[src/rtl/agc_pkg.sv]
// Shared Q8.8 constants and FSM state type for the AGC gain-restore block.
package agc_pkg;

    localparam logic [15:0] UNITY        = 16'h0100;
    localparam logic [15:0] GAIN_MAX_DEF = 16'h1400;
    localparam logic [15:0] RECIP_SAT    = 16'hFFFF;

    // One quotient bit per enabled cycle for a 17-bit dividend (2^16).
    localparam int unsigned DIV_STEPS = 17;

    typedef enum logic [1:0] {
        IDLE,
        DIV,
        DONE
    } agc_state_t;

endpackage

[src/rtl/agc_recip_div.sv]
// Sequential restoring divider: quotient = floor(2^16 / gain), saturated to 16 bits.
module agc_recip_div
    import agc_pkg::*;
(
    input  logic        clk,
    input  logic        rst_n,
    input  logic        en,
    input  logic        start,
    input  logic [15:0] gain,
    output logic        done,
    output logic [15:0] quotient
);

    logic [16:0] rem;
    logic [16:0] dvd;
    logic [16:0] quo;
    logic [4:0]  cnt;
    logic [15:0] divisor;

    logic [16:0] rem_sh;
    logic        fits;
    logic [16:0] rem_nx;
    logic [16:0] quo_nx;

    // One restoring step: shift in the next dividend bit, subtract when it fits.
    always_comb begin
        rem_sh = {rem[15:0], dvd[16]};
        fits   = (rem_sh >= {1'b0, divisor});
        rem_nx = fits ? (rem_sh - {1'b0, divisor}) : rem_sh;
        quo_nx = {quo[15:0], fits};
    end

    // The final step's quotient is presented combinationally so the caller can
    // capture it on the same edge that retires the last bit.
    assign done     = en && !start && (cnt == 5'd1);
    assign quotient = quo_nx[16] ? RECIP_SAT : quo_nx[15:0];

    // Divider iteration registers; start reloads and discards any partial result.
    always_ff @(posedge clk or negedge rst_n) begin
        if (!rst_n) begin
            rem     <= '0;
            dvd     <= '0;
            quo     <= '0;
            cnt     <= '0;
            divisor <= UNITY;
        end else if (en) begin
            if (start) begin
                rem     <= '0;
                dvd     <= 17'h1_0000;
                quo     <= '0;
                cnt     <= 5'(DIV_STEPS);
                divisor <= gain;
            end else if (cnt != 5'd0) begin
                rem <= rem_nx;
                dvd <= {dvd[15:0], 1'b0};
                quo <= quo_nx;
                cnt <= cnt - 5'd1;
            end
        end
    end

endmodule

[src/rtl/agc_gain_restore.sv]
// Undoes the AGC gain on a sample stream by multiplying with the reciprocal gain,
// switching to a new reciprocal only on a sub-frame boundary.
module agc_gain_restore
    import agc_pkg::*;
#(
    parameter int unsigned FRAME_LEN = 1024,
    parameter logic [15:0] GAIN_MAX  = GAIN_MAX_DEF
) (
    input  logic              clk,
    input  logic              rst_n,
    input  logic              clk_enable,
    input  logic              frame_sync,
    input  logic              in_valid,
    input  logic signed [7:0] in_data,
    input  logic              gain_valid,
    input  logic [15:0]       gain_in,
    output logic              out_valid,
    output logic signed [7:0] out_data,
    output logic              busy,
    output logic              ce_out
);

    localparam int unsigned CW = $clog2(FRAME_LEN);

    agc_state_t   state;
    logic [CW-1:0] sample_cnt;
    logic [15:0]  active_recip;
    logic [15:0]  pending_recip;

    logic         accept;
    logic         frame_start;
    logic         commit;
    logic [15:0]  use_recip;
    logic [15:0]  gain_clamped;
    logic         div_start;
    logic         div_done;
    logic [15:0]  div_quotient;

    logic signed [24:0] din_x;
    logic signed [24:0] rcp_x;
    logic signed [24:0] product;
    logic signed [24:0] shifted;
    logic signed [7:0]  sat_data;

    assign ce_out = clk_enable;

    // Sample acceptance, frame-boundary detection and reciprocal selection.
    // A new gain arriving in DONE discards the pending result, so it blocks commit.
    always_comb begin
        accept      = clk_enable && in_valid;
        frame_start = accept && ((sample_cnt == '0) || frame_sync);
        commit      = frame_start && (state == DONE) && !gain_valid;
        use_recip   = commit ? pending_recip : active_recip;
        div_start   = clk_enable && gain_valid;
        if (gain_in == 16'h0000)
            gain_clamped = UNITY;
        else if (gain_in > GAIN_MAX)
            gain_clamped = GAIN_MAX;
        else
            gain_clamped = gain_in;
    end

    // Signed sample times unsigned Q8.8 reciprocal, back to integer, saturated to 8 bits.
    always_comb begin
        din_x   = {{17{in_data[7]}}, in_data};
        rcp_x   = {9'b0, use_recip};
        product = din_x * rcp_x;
        shifted = product >>> 8;
        if (shifted > 25'sd127)
            sat_data = 8'sd127;
        else if (shifted < -25'sd128)
            sat_data = -8'sd128;
        else
            sat_data = shifted[7:0];
    end

    agc_recip_div u_div (
        .clk      (clk),
        .rst_n    (rst_n),
        .en       (clk_enable),
        .start    (div_start),
        .gain     (gain_clamped),
        .done     (div_done),
        .quotient (div_quotient)
    );

    // Gain FSM: a new gain always restarts the division; results commit on a frame start.
    always_ff @(posedge clk or negedge rst_n) begin
        if (!rst_n) begin
            state         <= IDLE;
            busy          <= 1'b0;
            active_recip  <= UNITY;
            pending_recip <= UNITY;
        end else if (clk_enable) begin
            if (gain_valid) begin
                state <= DIV;
                busy  <= 1'b1;
            end else begin
                case (state)
                    DIV: begin
                        if (div_done) begin
                            state         <= DONE;
                            pending_recip <= div_quotient;
                            busy          <= 1'b0;
                        end
                    end
                    DONE: begin
                        if (commit) begin
                            state        <= IDLE;
                            active_recip <= pending_recip;
                        end
                    end
                    default: begin
                        state <= IDLE;
                    end
                endcase
            end
        end
    end

    // Sample counter and registered output; the frame_sync sample counts as index 0.
    always_ff @(posedge clk or negedge rst_n) begin
        if (!rst_n) begin
            sample_cnt <= '0;
            out_valid  <= 1'b0;
            out_data   <= '0;
        end else if (clk_enable) begin
            out_valid <= in_valid;
            if (in_valid) begin
                sample_cnt <= (frame_sync ? '0 : sample_cnt) + CW'(1);
                out_data   <= sat_data;
            end
        end
    end

endmodule
[config.mk]
export PLATFORM = ihp-sg13g2
export DESIGN_NAME = agc_gain_restore
export DESIGN_NICKNAME = d
export VERILOG_FILES = /design/src/rtl/agc_pkg.sv /design/src/rtl/agc_recip_div.sv /design/src/rtl/agc_gain_restore.sv
export SDC_FILE = /design/constraint.sdc
export NUM_CORES = 1
export LEC_CHECK = 0
export BUFFER_PORTS_ARGS = -buffer_cell sg13g2_buf_2
export CORE_MARGIN = 17
export CORE_UTILIZATION = 45
export CTS_BUF_LIST = sg13g2_buf_8
export CTS_CLUSTER_DIAMETER = 30
export DETAILED_ROUTE_END_ITERATION = 6
export GPL_TIMING_DRIVEN = 1
export PLACE_DENSITY = 0.69
export SYNTH_ARGS = -nofsm -noshare
export SYNTH_HDL_FRONTEND = slang
export SYNTH_SLANG_ARGS = --single-unit
[constraint.sdc]
create_clock -name clk -period 5.3 [get_ports clk]
set_input_delay 1.59 -clock clk [delete_from_list [all_inputs] [get_ports clk]]
set_output_delay 1.59 -clock clk [all_outputs]
set_load 0.05 [all_outputs]
# After elaboration in Yosys (flattened, before gate mapping)
# Index checks and enable logic that the tools add are counted.
[classes] addsub=3 n_mul=1 n_div=0 n_lt_le_gt_ge=4 eq_ne=5 shifts=0 mux=23 n_bitwise=1 reduce_logical=23
[ops] operator="$mux 16" n=9
[ops] operator="$mux 17" n=2
[ops] operator="$mul 8x17->25" n=1
[ops] operator="$ge 17x16->1" n=1
[ops] operator="$gt 17x8->1 const B" n=1
[ops] operator="$lt 17x8->1 const B" n=1
[ops] operator="$gt 16x13->1 const B" n=1
[ops] operator="$logic_not 16->1" n=1
[ops] operator="$mux 8" n=2
[ops] operator="$sub 16x16->16" n=1
[ops] operator="$add 10x1->10 const B" n=1
[ops] operator="$logic_not 10->1" n=1
[ops] operator="$mux 10" n=1
[ops] operator="$mux 5" n=2
[ops] operator="$reduce_and 3->1" n=3
[ops] operator="$logic_and 1x1->1" n=7
[ops] operator="$mux 2" n=3
[ops] operator="$ne 3x3->1 const B" n=2
[ops] operator="$reduce_and 2->1" n=3
[ops] operator="$reduce_bool 2->1" n=3
[ops] operator="$eq 5x1->1 const B" n=1
[ops] operator="$reduce_bool 5->1" n=1
[ops] operator="$sub 5x1->5 const B" n=1
[ops] operator="$pmux 2 s2" n=1
[ops] operator="7 further kinds" n=10
[totals] ff_bits=124 latchBits=0 mem_bits_rw=0 rom_bits=0 input_bits=30 memories=0

# Longest topological paths before layout
# Gate-level depths: netlist of the first run.
[logic_depth] ltp_word=10 mapped_depth=36 mapped_depth_nobuf=23

# By module
# Synthesis of the first run repeated with hierarchy kept, for this count alone.
[unflattened] cells_unflattened=1977 area_unflattened_um2=24706.6
[modules_own_cells] module="agc_gain_restore" n_inst=1 cells_per_inst=1571 area_each_um2=18439.9 seq_area_each_um2=2645.4
[modules_own_cells] module="agc_recip_div" n_inst=1 cells_per_inst=406 area_each_um2=6266.8 seq_area_each_um2=2645.4

# Worst setup path after synthesis of the first run
# Ideal clock, no wire load.
[synth_timing] kind="input to register" from="input port clk_enable" to="register out_data[0]" setup_ns=0.127 arrival_ns=5.103 slack_ns=0.070 cell_stages=31 cell_sequence="buf_16 -> nand2_2 -> or4_1 -> buf_4 -> o21ai_1 -> buf_8 -> buf_8 -> mux2_1 -> buf_4 -> a21oi_1 -> o21ai_1 -> buf_2 -> xnor2_1 -> mux2_1 -> a221oi_1 -> xor2_1 -> xnor2_1 -> xnor2_1 -> nor4_1 -> o21ai_1 -> buf_2 -> a221oi_1 -> buf_2 -> a21oi_1 -> nor2_2 -> xnor2_1 -> or4_1 -> nor4_2 -> buf_8 -> o21ai_1 -> a22oi_1"
[synth_between] elab_chain_cells=9 word_cells_on_any_way=11
[synth_rtl] element="start: declaration" line="agc_gain_restore.sv:11" source="input logic clk_enable,"
[synth_rtl] element="$logic_and 1x1->1" line="agc_gain_restore.sv:50" source="accept = clk_enable && in_valid;"
[synth_rtl] element="$logic_and 1x1->1" line="agc_gain_restore.sv:51" source="frame_start = accept && ((sample_cnt == '0) || frame_sync);"
[synth_rtl] element="$logic_and 1x1->1 (2 in series)" line="agc_gain_restore.sv:52" source="commit = frame_start && (state == DONE) && !gain_valid;"
[synth_rtl] element="$mux 16"
[synth_rtl] element="$mul 8x17->25" line="agc_gain_restore.sv:67" source="product = din_x * rcp_x;"
[synth_rtl] element="$lt 17x8->1" line="agc_gain_restore.sv:71" source="else if (shifted < -25'sd128)"
[synth_rtl] element="$mux 8" line="agc_gain_restore.sv:71"
[synth_rtl] element="$mux 8" line="agc_gain_restore.sv:69" source="if (shifted > 25'sd127)"
[synth_rtl] element="end signal: assignment" line="agc_gain_restore.sv:131" source="out_data <= sat_data;"
[synth_rtl] element="end: declaration" line="agc_gain_restore.sv:18" source="output logic signed [7:0] out_data,"
# Several ways; a longest one is shown, not always the timed one.
# A chain may end at the register's enable or synchronous reset.

# Final worst setup path of the first run
[layout_timing] from="input port clk_enable" to="register out_data[5]"
# Same word-level chain as after synthesis.

==> results of run 1 <==
power by group through the flow:
| stage | clock, µW | sequential, µW | combinational [µW] |
|---|---|---|---|
| floorplan | 0 | 1280 | 890 |
| global placement | 0 | 1320 | 1190 |
| detailed placement | 0 | 1320 | 1220 |
| CTS | 484 | 1310 | 1220 |
| global route | 507 | 1330 | 1390 |
| finish | 473 | 1310 | 1260 |
what timing repair did:
action                                  4_1_cts  5_1_grt
hold endpoints to repair                      0        0
endpoints found under the setup margin        0        7
setup buffers                                 0       39
gates resized for setup                       0       31
through the flow:
step / hold WS [ps] / area (µm²) / TNS, ps / instances / power, µW
floorplan: 269 / 24400 / 0 / 2001 / 2170
CTS: 304 / 26700 / 0 / 2317 / 3020
detailed placement: 290 / 26300 / -1450 / 2293 / 2540
global placement: 284 / 26300 / -739 / 2292 / 2500
finish: 302 / 27200 / 0 / 2356 / 3040
global route: 320 / 27200 / -1080 / 2356 / 3220
layout make-up:
class	instances	area share (%)
clock buffer	17	1.47
clock inverter	7	0.140
inverter	116	2.35
multi-input combinational	1502	58.3
sequential	105	18.9
timing repair buffer	609	18.9
cells in the mapped netlist:
| master | number | area (µm²) |
|---|---|---|
| nand4_1 | 156 | 1700 |
| nor4_1 | 19 | 207 |
| a22oi_1 | 82 | 890 |
| nand2b_1 | 30 | 272 |
| nor4_2 | 2 | 43.5 |
| or2_1 | 37 | 336 |
| inv_2 | 1 | 7.26 |
| inv_4 | 1 | 10.9 |
| a21oi_1 | 87 | 789 |
| buf_1 | 168 | 1220 |
| buf_16 | 5 | 227 |
| nand2_1 | 181 | 1310 |
| a21oi_2 | 3 | 43.5 |
| nor3_1 | 49 | 445 |
| mux2_1 | 47 | 853 |
| nand2_2 | 4 | 43.5 |
| nand3b_1 | 12 | 152 |
| buf_4 | 28 | 406 |
| and4_1 | 23 | 334 |
| buf_8 | 18 | 425 |
| o21ai_1 | 188 | 1710 |
| inv_1 | 114 | 621 |
| or4_1 | 12 | 174 |
| nor2_1 | 107 | 777 |
| nor2_2 | 2 | 21.8 |
| and3_1 | 18 | 229 |
| dfrbpq_1 | 105 | 5140 |
| and3_2 | 2 | 25.4 |
| nand3_1 | 103 | 934 |
| xor2_1 | 46 | 668 |
| xnor2_1 | 149 | 2160 |
| buf_2 | 59 | 535 |
| a21o_1 | 41 | 521 |
| nor2b_1 | 22 | 200 |
| and2_1 | 40 | 363 |
| or3_1 | 12 | 152 |
| a221oi_1 | 25 | 363 |
| nor3_2 | 2 | 32.7 |
| mux4_1 | 1 | 38.1 |
state kept, by name, indices dropped and copies added, names as in the netlist:
| name | flops |
|---|---|
| active_recip | 16 |
| pending_recip | 16 |
| u_div.quo | 16 |
| u_div.rem | 16 |
| u_div.divisor | 13 |
| sample_cnt | 10 |
| out_data | 8 |
| u_div.cnt | 5 |
| state | 2 |
| busy | 1 |
| out_valid | 1 |
| u_div.dvd | 1 |
logic make-up after synthesis:
group	synth area share [%]
XOR/XNOR	11.6
multiplexers	3.65
AND/OR/NAND/NOR	31.8
AO/OA/AOI/OAI	17.7
flip-flops	21.1
buffers and inverters	14.2
worst reg2reg max path: cells and delay by family (launching register included):
kind	cells	stage delay, ps
XOR/XNOR	3	420
flip-flops	1	210
AND/OR/NAND/NOR	6	1140
AO/OA/AOI/OAI	11	1150
buffers and inverters	7	780
multiplexers	2	390
routing by layer:
| layer | vias up | track usage (%) |
|---|---|---|
| Metal3 | 643 | 15.7 |
| Metal5 | - | 0 |
| Metal2 | 6744 | 24.2 |
| Metal1 | 7714 | - |
| Metal4 | 14 | 0.505 |
how the worst max path moves through the flow:
stage | slack (ps) | endpoint | depth (start not counted) | start
6_report | 70 | out_data[5]$_DFFE_PN0P_ | 31 | clk_enable
3_5_place_dp | -240 | out_data[5]$_DFFE_PN0P_ | 29 | clk_enable
2_1_floorplan | 70 | out_data[0]$_DFFE_PN0P_ | 31 | clk_enable
3_3_place_gp | -110 | out_data[2]$_DFFE_PN0P_ | 29 | clk_enable
5_1_grt | -190 | out_data[5]$_DFFE_PN0P_ | 31 | clk_enable
4_1_cts | 40 | out_data[3]$_DFFE_PN0P_ | 29 | clk_enable
==> results by group, run 1 <==
Worst setup path
  – Slowest stage cell, crit path: xor2_1
  – R2R cell count: 29
  – Crit path launch type: primary input
  – Reg2reg start: sample_cnt[8]$_DFFE_PN0P_
  – Critical setup path kind: in2reg
  – Buf/Inv on CP: 9
  – Critical Path Max Stage Delay: 250 ps
  – Data arrival, critical path: 5350 ps
  – Critical Path RT: between 5000 and 6000 ps
  – Flop2flop setup slack: 1070 ps
  – Reg2reg end: out_data[5]$_DFFE_PN0P_
  – CP max FO: 8
  – CP top delay family: simple AND/OR/NAND/NOR gates
  – Critical Path End Type: register

Timing
  – Unrepaired setup endpoints after global routing: yes
  – Max-slew violation count: 0
  – Final hold viol count: 0
  – Max-fanout violation count: 1
  – Worst Max-Slew Pin Slew: 422 ps
  – Worst slew margin: 83.2%
  – Post-route clock period utilization: 98.7%
  – Post-route setup slack: 66.9 ps
  – Clock Skews: 15.6 ps
  – Final setup vio count: 0
  – Fmax: roughly 190 MHz
  – Fin crit period: between 5000 and 6000 ps

Drt
  – Vias per cell: 6.42
  – Via count: 15.1k
  – Final WL: 54800 µm
  – DRC viols: 0
  – Initial DRC count: 1209
  – WL Metal4: about 3800 µm
  – DR WL/cell: about 23 µm
  – Metal2 wire length: 26900 µm
  – Metal3 routed WL: 24000 µm
  – Max Used Layer: Metal5
  – TritonRoute pass-1 iters: 5
  – Post-route ant nets: 0

CTS
  – CTS tree: done
  – Clock sink count: 105
  – Root buffer cell: buf_8
  – Htree depth: 4
  – Worst-Skew Late Latency: 250 ps
  – Bufs on Longest Clock Path: 2
  – TritonCTS Buffers: 17
  – Clock transition at path regs: 50 ps
  – Cts hold-fix bufs: 0

Final layout
  – Multi-input gate area: around 16000 µm²
  – Synth-to-layout area growth: 11.6%
  – Most frequent cells in the layout: 462 x buf_1, 188 x o21ai_1, 181 x nand2_1
  – N_diodes: 0
  – Proportion of layout cells with a drive suffix above 1: 8.28%
  – Final core occ: 50.8%
  – Leading cell type in the layout, fill and taps excluded: buf_1
  – Fill cells: 3255
  – Register Area: approximately 5000 µm²
  – Layout Nets: 2381

GRT
  – Remaining Overflow, GRT: 0
  – Global-route wire length before repair: 87800 µm
  – Initial antenna violation count: 0
  – GRT Util Overall: 9.86%
  – Largest net degree at the start of global routing: 17
  – Vias in the first global route: 14.4k

Floorplan
  – N_taps: 0
  – Die Y: 267 µm
  – Cell row count: slightly above 60
  – Core area: 53600 µm²
  – Starting Density: 45.5%
  – DIE AREA: 71200 µm²
  – Die W: 267 µm
  – Count of boundary I/O pins: 41

Synthesis
  – Syn Area/Cell: 12.2 µm²
  – Sequential share of the synthesized area: around a fifth
  – #FFs+latches synth: 105
  – Mapped Cells: 2001
  – Mapped Area: 24400 µm²
  – Synth unique cells: 39
  – Syn_nets: 2031
  – Synth warnings: 1

Power and ir drop
  – Pint: 1990 µW
  – Combinational share of power: approximately two fifths
  – Sw Share: 34.7%
  – VDD IR max: 4.05 mV
  – Power per standard cell area: 112 nW/µm²
  – Psw: 1060 µW
  – Part of the power in the clock network: around 16%
  – Static Leak: 1.76 µW
  – Sequential share of power: between 40% and 50%

Run status
  – Status: finished, violations left
  – Failing checks: max-fanout violations

Min path
  – Hold_sp: out_data[4]$_DFFE_PN0P_
  – Endpoint, Worst Hold: out_data[4]$_DFFE_PN0P_
  – Hold Crit Depth: 2
  – Hold crit path type: reg2reg

Placement
  – Detailed-placement wirelength estimate: 44500 µm
  – Gp weighted congestion: 0.506
  – Port Buffers: 40
  – Post-place setup slack: -236 ps

Job
  – Max_cap viols: 0
Note: power is estimated with default switching activity, not from simulation.
==> inputs of run 2 (changes only) <==
- CTS_BUF_LIST: sg13g2_buf_8 -> unset
- SLEW_MARGIN: unset -> 5
==> run 2 against run 1 <==
  * Register-to-register slack got worse by 70 ps
  * Flip-flop and latch count unchanged
  * Worst setup slack improved by 37 ps
  * Combinational power about the same
  * Largest power group unchanged
  * Fmax increased by 0.71%
  * Sequential power about the same
  * First-iteration DRC count decreased by 3.1%
  * Highest routed layer unchanged
  * Design area increased by 0.88%
  * Utilization increased by 0.45 points
  * Global-route usage about the same
  * The run still ends with max-fanout violations unresolved
  * Sequential share of layout area decreased by 0.16 points
  * Largest cell class unchanged
  * Count of clock-buffer cells in the layout unchanged
==> results by group, run 2 (synthesis results as in run 1) <==
CTS
  – Clock transition at path regs: 40 ps
  – Bufs on Longest Clock Path: 2
  – Root buffer cell: buf_8
  – TritonCTS Buffers: 17
  – Worst-Skew Late Latency: about 310 ps
  – Clock sink count: 105
  – CTS tree: done
  – Htree depth: 4

Timing
  – Worst Max-Slew Pin Slew: 392 ps
  – Post-route setup slack: around 100 ps
  – Post-route clock period utilization: 98.0%
  – Final setup vio count: 0
  – Fin crit period: 5200 ps
  – Clock Skews: 18.9 ps
  – Hold WS: 301 ps
  – Max-fanout violation count: 1
  – Fmax: 192 MHz
  – Unrepaired setup endpoints after global routing: yes
  – Worst slew margin: 84.4%
  – Setup tns final: 0 ps
  – Max-slew violation count: 0
  – Final hold viol count: 0

Worst setup path
  – Reg2reg end: out_data[5]$_DFFE_PN0P_
  – Buf/Inv on CP: 7
  – CP max FO: 7
  – CP top delay family: compound AO/OA/AOI/OAI gates
  – Critical Path Max Stage Delay: roughly 230 ps
  – Critical setup path kind: in2reg
  – Critical Path RT: around 5500 ps
  – Worst Setup SP: clk_enable
  – Worst setup endpoint: out_data[5]$_DFFE_PN0P_
  – Reg2reg start: sample_cnt[8]$_DFFE_PN0P_
  – Crit path launch type: primary input
  – Most frequent CP cell: o21ai_1
  – Slowest stage cell, crit path: xor2_1
  – Flop2flop setup slack: 1000 ps
  – Data arrival, critical path: 5370 ps
  – R2R cell count: 28
  – WP depth: 29
  – Critical Path End Type: register

Run status
  – Status: finished, violations left
  – Failing checks: max-fanout violations

Placement
  – Dpl cells: approximately 2.3k
  – Port Buffers: 40
  – Gp weighted congestion: 0.506
  – Post-place setup slack: -236 ps
  – Detailed-placement wirelength estimate: 44500 µm
  – Placed Area: 26300 µm²

Final layout
  – Leading cell type in the layout, fill and taps excluded: buf_1
  – Fin area: 27500 µm²
  – Proportion of layout cells with a drive suffix above 1: 8.18%
  – Fill cells: around 3.2k
  – N_diodes: 0
  – Synth-to-layout area growth: 12.6%
  – Most frequent cells in the layout: 456 x buf_1, 188 x o21ai_1, 181 x nand2_1
  – Non-Filler Instances: 2348
  – Layout Nets: approximately 2.4k

Floorplan
  – Core area: 53600 µm²
  – Die Y: 267 µm
  – Starting Density: a little under half
  – Die W: 267 µm
  – N_taps: 0
  – Cell row count: 61
  – Count of boundary I/O pins: 41
  – DIE AREA: 71200 µm²

Power and ir drop
  – Power per standard cell area: 120 nW/µm²
  – Static Leak: 1.76 µW
  – VDD IR max: 8.98 mV

GRT
  – Initial antenna violation count: 0
  – Remaining Overflow, GRT: 0
  – GRT Util Overall: under 10%
  – Vias in the first global route: 14.4k
  – Largest net degree at the start of global routing: 17
  – Global-route wire length before repair: 88000 µm

Drt
  – Vias per cell: 6.46
  – Initial DRC count: 1172
  – Post-route ant nets: 0
  – Final WL: roughly 55000 µm
  – TritonRoute pass-1 iters: 4
  – Via count: 15.2k
  – DR WL/cell: 23.4 µm
  – DRC viols: 0

Min path
  – Hold crit path type: reg2reg
  – Hold Crit Depth: 2
  – Hold_sp: out_data[4]$_DFFE_PN0P_

Job
  – Max_cap viols: 0
run 2: cell count changes in the layout (fill, tap and decap cells not counted), sizes merged:
cell	previous run	this run
buf	626	618
run 2: worst min-delay path by stage:
| stage | slack (ps) | end |
|---|---|---|
| after floorplan | 270 | sample_cnt[9]$_DFFE_PN0P_ |
| after global placement | 280 | out_valid$_DFFE_PN0P_ |
| after detailed placement | 290 | out_data[4]$_DFFE_PN0P_ |
| after CTS | 300 | out_data[4]$_DFFE_PN0P_ |
| after global routing | 320 | out_data[3]$_DFFE_PN0P_ |
| final | 300 | out_data[4]$_DFFE_PN0P_ |
run 2: area by class of cell:
cell class	instances	area [µm²]	area share [%]
Clock buffer	17	749	2.73
Clock inverter	7	38.1	0.139
Inverter	116	639	2.33
Timing Repair Buffer	601	5030	18.3
Sequential cell	105	5140	18.7
Multi-Input combinational cell	1502	15900	57.8
run 2: what timing repair did:
action,CTS,global route
setup buffers,0,31
setup endpoints to repair,0,7
gates resized for setup,0,26
hold buffers,0,0
run 2: report_power, final:
part           switching (µW)  internal, µW
clock                     271           457
sequential               96.8          1220
combinational             729           527
total                    1100          2200
run 2: through the flow:
stage,util (%),total power [µW]
detailed placement,49.0,2540
global placement,49.0,2500
floorplan,-,2170
finish,51.3,3300
global route,51.3,3480
CTS,50.5,3280
run 2: worst min-delay path, stage by stage, from the launching register on:
cell and delay [ps]:
dfrbpq_1 180, inv_1 30, a22oi_1 50
run 2: metal layers:
layer   up-vias  GRT usage, %  routed length [µm]
Metal5        -             0                  52
Metal4        5         0.409                3600
Metal3      622          15.7               24200
Metal2     6843          24.5               27200
Metal1     7697             -                   -
==> inputs of run 3 (changes only) <==
- RECOVER_POWER: unset -> 100
==> run 3 against run 2 <==
  * Fmax did not move
  * First-iteration DRC count did not move
  * Worst setup slack did not move
  * Total power barely moved
  * Global-route usage did not move
  * Non-clock buffer count did not move
  * Final cell count did not move
  * Design area barely moved
  * Sequential share of layout area barely moved
  * Clock power barely moved
  * The run still ends with max-fanout violations unresolved
  * Register-to-register slack barely moved
  * Utilization barely moved
==> results by group, run 3 (synthesis results as in run 1) <==
Final layout
  – Most frequent cells in the layout: 457 x buf_1, 188 x o21ai_1, 181 x nand2_1
  – Proportion of layout cells with a drive suffix above 1: a little over 8%
  – Leading cell type in the layout, fill and taps excluded: buf_1
  – Synth-to-layout area growth: 12.6%
  – Non-Filler Instances: approximately 2.3k
  – Final core occ: 51.2%
  – N_diodes: 0
  – Layout Nets: 2373

Timing
  – Post-route clock period utilization: a little over nine tenths
  – Max-slew violation count: 0
  – Fin crit period: slightly above 5000 ps
  – Fmax: 192 MHz
  – Max-fanout violation count: 1
  – Worst slew margin: 84.4%
  – Final setup vio count: 0
  – Final hold viol count: 0
  – Worst Max-Slew Pin Slew: 392 ps
  – Unrepaired setup endpoints after global routing: yes
  – Clock Skews: 18.9 ps

Run status
  – Failing checks: max-fanout violations
  – Status: finished, violations left

Worst setup path
  – Crit path launch type: primary input
  – CP top delay family: compound AO/OA/AOI/OAI gates
  – Critical Path Max Stage Delay: 230 ps
  – Critical Path RT: 5470 ps
  – Slowest stage cell, crit path: xor2_1
  – Data arrival, critical path: about 5400 ps
  – Buf/Inv on CP: 7
  – Critical Path End Type: register
  – Most frequent CP cell: o21ai_1
  – CP max FO: 7
  – Critical setup path kind: in2reg

CTS
  – CTS tree: done
  – Bufs on Longest Clock Path: 2
  – Root buffer cell: buf_8
  – Clock transition at path regs: 40 ps
  – Htree depth: 4
  – Clock sink count: 105
  – TritonCTS Buffers: 17
  – Cts hold-fix bufs: 0
  – Worst-Skew Late Latency: 310 ps

Floorplan
  – DIE AREA: roughly 71000 µm²
  – Die Y: around 270 µm
  – Core area: between 50000 and 60000 µm²
  – Cell row count: 61
  – N_taps: 0
  – Count of boundary I/O pins: 41
  – Die W: 267 µm
  – Starting Density: 45.5%

Drt
  – Vias per cell: roughly 6.5
  – Initial DRC count: 1172
  – DR WL/cell: 23.4 µm
  – Via count: 15.2k
  – DRC viols: 0
  – TritonRoute pass-1 iters: 4
  – Final WL: ~55000 µm
  – Post-route ant nets: 0

Power and ir drop
  – Power per standard cell area: 120 nW/µm²
  – Static Leak: 1.76 µW
  – VDD IR max: 8.98 mV

GRT
  – GRT Util Overall: 9.90%
  – Remaining Overflow, GRT: 0
  – Global-route wire length before repair: 88000 µm
  – Largest net degree at the start of global routing: 17
  – Vias in the first global route: 14.4k
  – Initial antenna violation count: 0

Min path
  – Hold crit path type: reg2reg

Placement
  – Dpl cells: 2293
  – Detailed-placement wirelength estimate: 44500 µm
  – Gp weighted congestion: between 0.5 and 0.6
  – Port Buffers: 40

Job
  – Max_cap viols: 0
run 3: final timing paths:
| kind | start | to | slack (ps) | cells after the start |
|---|---|---|---|---|
| min in group asynchronous | rst_n | u_div.divisor[8]$_DFFE_PN1P_ | 1520 | 1 |
| min reg2reg | out_data[4]$_DFFE_PN0P_ | out_data[4]$_DFFE_PN0P_ | 300 | 2 |
| max in group asynchronous | rst_n | active_recip[2]$_DFFE_PN0P_ | 2790 | 5 |
| max reg2reg | sample_cnt[8]$_DFFE_PN0P_ | out_data[5]$_DFFE_PN0P_ | 1000 | 28 |
| max | clk_enable | out_data[5]$_DFFE_PN0P_ | 100 | 29 |
| min | out_data[4]$_DFFE_PN0P_ | out_data[4]$_DFFE_PN0P_ | 300 | 2 |
run 3: through the flow:
stage | setup slack (ps) | cell area, µm² | total power (µW) | hold WS, ps | TNS [ps]
4_1_cts | 101 | 27100 | 3280 | 301 | 0
3_5_place_dp | -236 | 26300 | 2540 | 290 | -1450
2_1_floorplan | 70.1 | 24400 | 2170 | 269 | 0
3_3_place_gp | -107 | 26300 | 2500 | 284 | -739
5_1_grt | -138 | 27500 | 3480 | 317 | -763
6_report | 104 | 27500 | 3300 | 301 | 0
run 3: power by group:
part,internal (µW),switching [µW]
Clock,457,271
Sequential,1220,96.8
Combinational,527,729
run 3: layer usage:
metal	share of wire, %	vias to the layer above	wire [µm]	track usage [%]
Metal5	0.095	-	52	0
Metal4	6.5	5	3600	0.409
Metal3	44	622	24200	15.7
Metal2	49	6842	27200	24.5
Metal1	-	7697	-	-
run 3: cell type report:
cell class	count	area [µm²]
fillers	3226	26100
multi-input cells	1502	15900
flip-flops and latches	105	5140
repair buffers	601	5030
clock buffers	17	749
inverters	116	639
clock inverters	7	38.1
run 3: timing repair:
| action | CTS | global route |
|---|---|---|
| hold endpoints to repair | 0 | 0 |
| resized for setup | 0 | 26 |
| endpoints found under the setup margin | 0 | 7 |
| setup buffers | 0 | 31 |
run 3: tightest hold or removal path, cell delays in order (launching register included):
cell and delay [ps]:
dfrbpq_1 180, inv_1 30, a22oi_1 50
